## src/rtl/fifo_pkg.sv

```systemverilog
// fifo_pkg: geometry and pointer type shared by the FIFO read- and write-pointer blocks
package fifo_pkg;
    localparam int ADDR_W = 8;
    localparam int DEPTH  = 2 ** ADDR_W;
    localparam int PTR_W  = ADDR_W + 1;
    typedef logic [PTR_W-1:0] ptr_t;
endpackage

```

## src/rtl/read_pointer_valid_pipe.sv

```systemverilog
// valid_pipe: LAT-stage shift register aligning a read enable to RAM data; LAT=0 passes straight through
module valid_pipe #(
    parameter int LAT = 1
) (
    input  logic CLK,
    input  logic RST,
    input  logic i_d,
    output logic o_q
);
    if (LAT == 0) begin : g_pass
        assign o_q = i_d;
    end else begin : g_pipe
        logic [LAT-1:0] r_sr;
        // Reset flushes in-flight reads so no stale strobe leaks out after release
        always_ff @(posedge CLK or negedge RST)
            if (!RST) r_sr <= '0;
            else      r_sr <= (r_sr << 1) | LAT'(i_d);
        assign o_q = r_sr[LAT-1];
    end
endmodule

```

## src/rtl/read_pointer.sv

```systemverilog
// read_pointer: read-side pointer, status flags, fill count and data-valid strobe of the single-clock FIFO
module read_pointer
    import fifo_pkg::*;
#(
    parameter int MEM_LAT   = 1,
    parameter int AE_THRESH = 4,
    parameter int AF_THRESH = 4
) (
    input  logic             CLK,
    input  logic             RST,
    input  logic             RD_EN,
    input  logic             CLR_ERR,
    input  logic [PTR_W-1:0] WR_PTR,
    output logic [PTR_W-1:0] RD_PTR,
    output logic             RE,
    output logic             Empty,
    output logic             Full,
    output logic             Almost_Empty,
    output logic             Almost_Full,
    output logic [PTR_W-1:0] Fill_Count,
    output logic             RD_VALID,
    output logic             Underflow
);
    ptr_t r_rd_ptr;
    logic r_underflow;
    ptr_t w_fill;
    logic w_empty;
    logic w_re;

    assign w_fill  = WR_PTR - r_rd_ptr;
    assign w_empty = WR_PTR == r_rd_ptr;
    assign w_re    = RD_EN & ~w_empty;

    // Pointer advances on each granted read; the MSB toggles on every wrap of the address
    always_ff @(posedge CLK or negedge RST)
        if (!RST)      r_rd_ptr <= '0;
        else if (w_re) r_rd_ptr <= r_rd_ptr + 1'b1;

    // Sticky underflow; a new underflow outranks a clear in the same cycle
    always_ff @(posedge CLK or negedge RST)
        if (!RST) r_underflow <= 1'b0;
        else      r_underflow <= (RD_EN & w_empty) | (r_underflow & ~CLR_ERR);

    valid_pipe #(.LAT(MEM_LAT)) u_valid_pipe (
        .CLK (CLK),
        .RST (RST),
        .i_d (w_re),
        .o_q (RD_VALID)
    );

    assign RD_PTR       = r_rd_ptr;
    assign RE           = w_re;
    assign Empty        = w_empty;
    assign Full         = (WR_PTR[ADDR_W] != r_rd_ptr[ADDR_W]) && (WR_PTR[ADDR_W-1:0] == r_rd_ptr[ADDR_W-1:0]);
    assign Almost_Empty = w_fill <= PTR_W'(AE_THRESH);
    assign Almost_Full  = w_fill >= PTR_W'(DEPTH - AF_THRESH);
    assign Fill_Count   = w_fill;
    assign Underflow    = r_underflow;
endmodule

```

## config.mk

```make
export PLATFORM = asap7
export DESIGN_NAME = read_pointer
export DESIGN_NICKNAME = d
export VERILOG_FILES = /design/src/rtl/fifo_pkg.sv /design/src/rtl/read_pointer_valid_pipe.sv /design/src/rtl/read_pointer.sv
export SDC_FILE = /design/constraint.sdc
export NUM_CORES = 1
export LEC_CHECK = 0
export BUFFER_PORTS_ARGS = -buffer_cell BUFx2_ASAP7_75t_R
export CORE_MARGIN = 1
export CORE_UTILIZATION = 30
export CORNER = TC
export CTS_CLUSTER_SIZE = 24
export DETAILED_ROUTE_END_ITERATION = 16
export GPL_ROUTABILITY_DRIVEN = 0
export PLACE_DENSITY_LB_ADDON = 0.1
export SETUP_SLACK_MARGIN = 50.0
export SLEW_MARGIN = 20
export SYNTH_ARGS = -nofsm -noshare
export SYNTH_HDL_FRONTEND = slang
export SYNTH_SLANG_ARGS = --single-unit
```

## constraint.sdc

```tcl
# times in ps, capacitances in fF
create_clock -name CLK -period 360 [get_ports CLK]
set_input_delay 72 -clock CLK [delete_from_list [all_inputs] [get_ports CLK]]
set_output_delay 72 -clock CLK [all_outputs]
set_load 1 [all_outputs]
```

* After elaboration in Yosys (flattened, before gate mapping)
Cells that the tools add are included.
Widths: inputs -> output; s select.
** Word-level totals
- Logic and storage cells :: 17
- Input bits :: 13
- Register bits after elaboration :: 11
- Output and inout bits :: 25
** Cells by class
- Add/sub/neg operators :: 2
- Bitwise gates (word level) :: 6
- Magnitude comparators :: 2
- Equality and inequality tests :: 3
- Reduce and logical (&&, ||, !) cells :: 1
** Operators with widths (count)
- $add 9x1->9 const B :: 1
- $eq 9x9->1 :: 1
- $ge 9x8->1 const B :: 1
- $le 9x3->1 const B :: 1
- $sub 9x9->9 :: 1
- $eq 8x8->1 :: 1
- $and 1x1->1 :: 3
- $not 1->1 :: 2
- $logic_and 1x1->1 :: 1
- $ne 1x1->1 :: 1
- $or 1x1->1 :: 1

* Logic depth before layout (Yosys ltp)
Gate-level depths: netlist (run 1).
- Depth after elaboration :: 3
- Mapped depth :: 10

* By module
From an unflattened synthesis (run 1), not the netlist that was laid out.
** Unflattened totals
- Cell total of the unflattened synthesis :: 111
- Area, all modules :: 15.222 um^2
** By module, submodules not included
- read_pointer :: cells an instance 108, instances 1, area each 14.726 um^2, sequential area each 3.791 um^2
- valid_pipe :: cells an instance 3, instances 1, area each 0.496 um^2, sequential area each 0.379 um^2

* Least setup slack after synthesis (run 1)
Ideal clock, no wire load.
- Kind :: flip-flop to output port
- From :: register r_rd_ptr[1] (netlist: RD_PTR[1])
- To :: output port Almost_Full
- Slack :: -52.3 ps
- Arrival time :: 340.3 ps
- Cell stages (with the launch flop) :: 11
- Cells stage by stage :: DFFASRHQNx1 > BUFx6f > INVx1 > FAx1 > MAJx2 > OA221x2 > OR3x1 > OR3x1 > AND4x1 > BUFx2 > AO21x1
** Between the ends
- Cells in the longest elaborated chain, start to end :: 2
** RTL lines
- start, declared :: line read_pointer.sv:24 : ptr_t r_rd_ptr;
- start signal, assigned :: line read_pointer.sv:37 : else if (w_re) r_rd_ptr <= r_rd_ptr + 1'b1;
- $sub 9x9->9 :: line read_pointer.sv:30 : assign w_fill = WR_PTR - r_rd_ptr;
- named net Fill_Count[8] :: line read_pointer.sv:20 : output logic [PTR_W-1:0] Fill_Count,
- $ge 9x8->1 :: line read_pointer.sv:56 : assign Almost_Full = w_fill >= PTR_W'(DEPTH - AF_THRESH);
- end, declared :: line read_pointer.sv:19 : output logic Almost_Full,
The timed path passes the listed nets, and every way through them passes these cells.

* Worst setup path in the final report (run 1)
- From :: register r_rd_ptr[0] (netlist: RD_PTR[0])
- To :: output port Almost_Empty
** Between the ends
- Cells in the longest elaborated chain, start to end :: 2
** RTL lines
- $sub 9x9->9 :: line read_pointer.sv:30
- $le 9x3->1 :: line read_pointer.sv:55 : assign Almost_Empty = w_fill <= PTR_W'(AE_THRESH);
- end, declared :: line read_pointer.sv:18 : output logic Almost_Empty,
No other way between the ends.

==> results by group, run 1 <==
Clock network
  – CTS buffer count: 3
  – CTS tree: built
  – Clock transition at the registers of the reported paths: roughly 25 ps
  – Clock latency on the worst-skew pair: 42 ps
  – H-Tree Depth: 1
  – CTS root buf: BUFx2
  – Clock buffer depth: 2
  – Clock sink count: 11

Detailed routing
  – Vias: approximately 1300
  – First drt pass iteration count: 2
  – First DRT Iteration DRCs: 11
  – Vias per Instance: 5.44
  – Routed Antenna Nets: 0
  – Routed M4 length: 29 um
  – Routed wire length: 355 um
  – WL per Instance: 1.47 um
  – DRT M2 WL: around 130 um
  – DR WL M3: 174 um
  – # DRC: 0

STA
  – Final setup fails: 9
  – RSZ-0062 raised after global routing: true
  – FMAX: 2310 MHz
  – Post-route clock period utilization: 1.20
  – Worst clock skew: 4.43 ps
  – Hold Fails Final Rpt: 0
  – Worst-Margin Slew: 54.8 ps
  – Relative slew slack: 0.829
  – Final period demand of the worst path: 433 ps
  – Worst setup margin: -72.6 ps
  – Setup TNS: -344 ps
  – Final Max Tran Viols: 0

Worst setup path
  – Crit-path leading delay family: simple AND/OR/NAND/NOR gates
  – Critical Path RT: 288 ps
  – CP Capture Type: output pin
  – Crit path DAT: approximately 360 ps
  – WP depth: 9
  – CP peak stage delay: between 70 and 80 ps
  – Startpoint Class: flip-flop
  – Worst R2R Start: RD_PTR[0]
  – Slowest-stage cell, CP: DFFASRHQNx1
  – CP Class: reg -> out
  – Worst reg2reg setup slack: 2 ps
  – Reg-to-Reg End: RD_PTR[3]
  – Critical path origin: RD_PTR[0]
  – Reg2reg path depth: 10
  – CP bufs+invs: 1
  – Crit path max fanout: 3
  – Crit path cell chain: NOR2x1, FAx1, MAJx2, OA221x2, OR3x1, NAND3x1, AND4x2, NOR3x1, BUFx3
  – Crit path to: Almost_Empty

Cells and area
  – Final core occ: 0.462
  – Antenna cells: 0
  – Fill cell count: 300
  – Share of layout cells above drive strength 1: 0.614
  – Final Net Count: 204
  – Finished Cell Area: 23.6 um2
  – Synthesis-to-finish area growth: 46.8%

Yosys
  – Sequential cell area fraction in the yosys report: 0.259
  – Post-synth top area share: 0.259
  – Post-synth cell types: 33
  – Syn Area/Cell: 0.138 um2
  – Synth Register Bits: 11
  – Syn Inst Count: between 100 and 150
  – Yosys top cell by area: DFFASRHQNx1
  – Top cells by count, synth: INVx1 (19), XOR2x2 (12), DFFASRHQNx1 (11)
  – Yosys warnings: 1
  – Primary FF master, synth: DFFASRHQNx1
  – Most frequent cell after synthesis: INVx1
  – Largest cells by area after synthesis: DFFASRHQNx1 (26%), XOR2x2 (12%), XNOR2x2 (6.0%)
  – Async SR Flop Fraction: 1.00
  – Cell Area, Synth: 16.1 um2

Placement
  – Final HPWL from detailed placement: 292 um
  – Port Buffer Count: 37
  – Placed Area: between 20 and 25 um2

Floorplanning
  – Die width: 9.33 um
  – Site row count: 26
  – Die Ht: 9.33 um
  – Initial Util: 0.315
  – Core area: 51.2 um2
  – Die area: 87.0 um2
  – Ports: 38

Global routing
  – Vias in the first global route: between 1000 and 1500
  – Largest net degree at the start of global routing: 12
  – Global route overflow: 0
  – GRT Util Overall: 0.0520
  – First-pass GRT wire length: 584 um

Run
  – Maxcap violations: 0

Power
  – Static Leak: 17.4 nW
  – Max VDD drop: 3.36 mV
  – PwrDens: 21700 mW/mm2

Outcome
  – Failing checks: setup timing
  – Outcome: finished with violations

Min path
  – Worst min path class: in -> async
worst register-to-register path: stages (launching register included):
cell         delay (ps)
DFFASRHQNx1          71
BUFx3                28
BUFx6f               17
BUFx6f               16
XOR2x2               28
AND2x4               23
BUFx6f               17
AND5x2               26
OR3x2                50
OR3x1                39
XNOR2x2              31
cells in the final DEF (no fill, tap or decap), types with 2 or more instances in the layout:
cell type / Yosys / layout
BUFx3: 0 / 34
OAI21x1: 2 / 2
BUFx6f: 4 / 5
DFFASRHQNx1: 11 / 11
NOR3x1: 2 / 2
OR4x1: 3 / 3
TIEHIx1: 1 / 11
INVx2: 0 / 3
AND2x4: 1 / 2
XOR2x2: 12 / 12
XNOR2x1: 3 / 3
NAND2x1: 2 / 2
NOR2x1: 4 / 3
AO221x1: 2 / 2
AND5x2: 1 / 2
INVx1: 19 / 16
AO21x1: 4 / 4
BUFx2: 2 / 28
AND4x1: 3 / 2
OR3x1: 7 / 6
OA21x2: 2 / 2
AND2x2: 7 / 6
MAJx2: 3 / 3
XNOR2x2: 6 / 6
OA22x2: 2 / 2
OA211x2: 4 / 4
NAND3x1: 2 / 2
metrics by stage:
stage / setup WS, ps / power [W] / hold WS (ps) / std cells
2_1_floorplan: -27.3 / 0.000342 / 50.8 / 127
3_3_place_gp: -44.7 / 0.000439 / 70.3 / 228
3_5_place_dp: -48.3 / 0.000440 / 71.5 / 228
4_1_cts: -75.9 / 0.000506 / 26.3 / 238
5_1_grt: -85.6 / 0.000538 / 25.4 / 241
6_report: -72.6 / 0.000513 / 25.2 / 241
worst min-delay path by stage:
stage / startpoint / to / slack, ps / depth (start not counted)
6_report: RST / RD_PTR[0] / 25 / 1
5_1_grt: RST / RD_PTR[2] / 25 / 1
4_1_cts: RST / RD_PTR[0] / 26 / 1
3_5_place_dp: Underflow / Underflow / 71 / 2
3_3_place_gp: Underflow / Underflow / 70 / 2
2_1_floorplan: RST / RD_PTR[0] / 51 / 0
where the power goes:
| part | internal, W | switching [W] |
|---|---|---|
| Sequential | 0.0000583 | 0.0000198 |
| Clock | 0.0000201 | 0.0000132 |
| Combinational | 0.000235 | 0.000167 |
kinds of logic after synthesis:
| logic type | synth area share |
|---|---|
| other | 0.00271 |
| buffers and inverters | 0.0968 |
| adders and majority gates | 0.0371 |
| DFF | 0.259 |
| and+or+nand+nor | 0.234 |
| AOI/OAI and AO/OA | 0.148 |
| xor gates and xnor gates | 0.223 |
state kept, by name, summed over array words and instances, names as in the netlist:
register          count
Underflow             1
u_valid_pipe.o_q      1
RD_PTR                9
cell type report:
cell class / instances / area, um2 / share of cell area
clock buffers: 4 / 0.423 / 0.0179
inverters: 19 / 0.875 / 0.0370
multi-input cells: 80 / 10.7 / 0.451
flip-flops and latches: 11 / 4.17 / 0.176
well taps: 52 / 1.52 / 0.0641
tie cells: 11 / 0.481 / 0.0203
repair buffers: 64 / 5.53 / 0.234
layer usage:
layer | global-route usage | vias up | part of all wire
M5 | 0.0230 | 0 | 0.068
M7 | 0 | - | 0
M2 | 0.0991 | 696 | 0.36
M1 | - | 522 | -
M4 | 0.0202 | 27 | 0.082
M6 | 0 | 0 | 0
M3 | 0.110 | 67 | 0.49
what timing repair did:
| item | 4_1_cts | 5_1_grt |
|---|---|---|
| endpoints found under the setup margin | 20 | 22 |
| pin swaps | 17 | 6 |
| hold buffers | 0 | 0 |
| gates resized for setup | 18 | 6 |
| setup buffers | 6 | 3 |
| hold endpoints to repair | 0 | 0 |
(Power assumes the default switching activity.)
==> inputs of run 2 (changes only) <==
--- a/config.mk
+++ b/config.mk
@@ -12,6 +12,7 @@
 export CTS_CLUSTER_SIZE = 24
 export DETAILED_ROUTE_END_ITERATION = 16
 export GPL_ROUTABILITY_DRIVEN = 0
+export HOLD_SLACK_MARGIN = 6.0
 export PLACE_DENSITY_LB_ADDON = 0.1
 export SETUP_SLACK_MARGIN = 50.0
 export SLEW_MARGIN = 20
==> constraint.sdc (replaced) <==
# times in ps, capacitances in fF
create_clock -name CLK -period 519 [get_ports CLK]
set_input_delay 103.8 -clock CLK [delete_from_list [all_inputs] [get_ports CLK]]
set_output_delay 103.8 -clock CLK [all_outputs]
set_load 1 [all_outputs]
==> run 2 against run 1 <==
  * Largest power group unchanged
  * Worst hold slack improved by 34 ps
  * Critical path type is now in -> out
  * Total power fell by 40%
  * Sequential share of layout area rose by 2.0 points
  * The flow now finishes without violations
  * Combinational power fell by 42%
  * Critical path depth rose by 1
==> results by group, run 2 (synthesized netlist as in run 1, its figures left out) <==
Global routing
  – GRT busiest layer: M2
  – M3 usage: 0.0984 (-0.0119)
  – GR Layer Usage M4: 0.0206 (+0.000469)
  – First-pass GRT wire length: 561 um (-3.9%)
  – Largest net degree at the start of global routing: 12 (unchanged)
  – GRT Util Overall: 0.0502 (-0.00180)
  – GRT M2 Usage: 0.103 (+0.00395)
  – Vias in the first global route: 1240 (-6.6%)
  – Global route overflow: 0 (unchanged)

STA
  – Hold Fails Final Rpt: 0 (unchanged)
  – Final period demand of the worst path: roughly 470 ps
  – Post-route clock period utilization: 0.896
  – RSZ-0062 raised after global routing: true
  – Relative slew slack: 0.729 (-0.100)
  – Worst clock skew: 2.53 ps (-1.90 ps)
  – Setup TNS: 0 ps (+344 ps)
  – Worst setup margin: 53.9 ps (+126 ps)
  – FMAX: 2150 MHz
  – Final Max Tran Viols: 0 (unchanged)
  – Worst-Margin Slew: 86.8 ps (+32.0 ps)
  – Final setup fails: 0 (-9)

Outcome
  – Outcome: finished, final reports clean

Clock network
  – CTS buffer count: 3 (unchanged)
  – CTS root buf: BUFx2
  – Clock transition at the registers of the reported paths: 22 ps (-4 ps)
  – Clock latency on the worst-skew pair: 41 ps (-2 ps)
  – H-Tree Depth: 1 (unchanged)
  – CTS tree: built
  – Clock buffer depth: 2 (unchanged)
  – Clock sink count: 11 (unchanged)
  – # hold bufs at CTS: 0 (unchanged)

Cells and area
  – Synthesis-to-finish area growth: 31.6%
  – Max FFs per register: 9 (unchanged)
  – Most common cell after layout, fill and taps aside: BUFx2
  – Antenna cells: 0 (unchanged)
  – Most frequent cells in the layout: BUFx2 (37), INVx1 (17), XOR2x2 (12)
  – Non-Filler Instances: 221 (-8.3%)
  – Final Net Count: 184 (-9.8%)
  – Fill cell count: 285 (-5.0%)
  – Share of layout cells above drive strength 1: 0.556 (-0.0575)

Power
  – PwrDens: 14500 mW/mm2 (-33%)
  – Static Leak: 14.1 nW (-19%)
  – Tot Pwr: 0.000308 W (-40%)
  – Max VDD drop: 2.16 mV (-36%)

Detailed routing
  – Routed M4 length: 27 um (-6.9%)
  – Routed wire length: 341 um (-3.9%)
  – First drt pass iteration count: 2 (unchanged)
  – Vias per Instance: 5.76 (+5.9%)
  – DRT M2 WL: 128 um (+0.79%)
  – # DRC: 0 (unchanged)
  – DR WL M3: 160 um (-8.0%)
  – First DRT Iteration DRCs: 11 (unchanged)
  – Vias: 1274 (-2.9%)
  – WL per Instance: 1.54 um (+4.7%)
  – Routed Antenna Nets: 0 (unchanged)

Worst setup path
  – Critical Path RT: 415 ps (+127 ps)
  – Reg2reg path depth: 8 (-2)
  – Worst reg2reg setup slack: 160 ps (+158 ps)
  – CP Capture Type: output pin
  – Crit path max fanout: 4 (+1)
  – Crit path DAT: 361 ps (about the same)
  – Reg-to-Reg End: RD_PTR[6]
  – CP Class: in -> out
  – Startpoint Class: input port
  – Worst R2R Start: RD_PTR[0]

Floorplanning
  – Core area: 51.2 um2 (unchanged)
  – Die Ht: 9.33 um (unchanged)
  – Initial Util: 0.315 (unchanged)
  – Die area: 87.0 um2 (unchanged)
  – Site row count: 26 (unchanged)
  – Die width: 9.33 um (unchanged)
  – Ports: 38 (unchanged)

Placement
  – Final HPWL from detailed placement: 277 um (-5.3%)
  – Port Buffer Count: 37 (unchanged)
  – Post-Place Worst Slack: 31.6 ps (+79.9 ps)
  – DP Cell Count: 212 (-7.0%)

Run
  – Maxcap violations: 0 (unchanged)

Min path
  – Worst min path class: in -> async
## run 2: cell types whose count changed in the layout (fill, tap and decap cells not counted), sizes merged
cell / before / now
BUF: 68 / 48
## run 2: worst max path at each step
stage / startpoint / end / depth (start not counted) / slack [ps]
6_report: WR_PTR[1] / Almost_Full / 10 / 54
5_1_grt: RD_PTR[1] / Almost_Full / 8 / 40
4_1_cts: RD_PTR[1] / Almost_Full / 8 / 51
3_5_place_dp: WR_PTR[1] / Almost_Full / 10 / 32
3_3_place_gp: WR_PTR[0] / Almost_Full / 10 / 36
2_1_floorplan: WR_PTR[0] / Almost_Full / 9 / 68
## run 2: cell type report
type / instances / area [um2] / area share
multi-input cells: 80 / 10.4 / 0.492
flip-flops and latches: 11 / 4.17 / 0.197
repair buffers: 44 / 3.46 / 0.163
well taps: 52 / 1.52 / 0.0715
inverters: 19 / 0.860 / 0.0406
tie cells: 11 / 0.481 / 0.0227
clock buffers: 4 / 0.292 / 0.0138
## run 2: metrics by stage
stage	cell area, um2	hold WS [ps]	util
2_1_floorplan	16.5	71.6	-
3_3_place_gp	20.2	70.4	0.395
3_5_place_dp	20.2	71.1	0.395
4_1_cts	21.1	60.1	0.412
5_1_grt	21.2	59.2	0.414
6_report	21.2	59.6	0.414
## run 2: layer usage
metal | up-vias | part of all wire
M1 | 481 | -
M2 | 704 | 0.38
M6 | 0 | 0
M3 | 66 | 0.47
M5 | 0 | 0.073
M7 | - | 0
M4 | 23 | 0.079
## run 2: where the power goes
part	internal, W	switching [W]
logic	0.000130	0.000103
clock network	0.00000780	0.00000856
registers	0.0000405	0.0000178
## run 2: what timing repair did
action	4_1_cts	5_1_grt
hold endpoints to repair	0	0
endpoints found under the setup margin	3	2
gates resized for setup	7	3
pin swaps	7	0
setup buffers	4	1
## run 2: critical path: stages
cell and delay [ps]:
BUFx3 18, INVx2 10, FAx1 22, MAJx2 35, OA221x2 32, OR3x1 37, NAND3x1 22, AND4x2 43
AO21x1 19, BUFx3 17
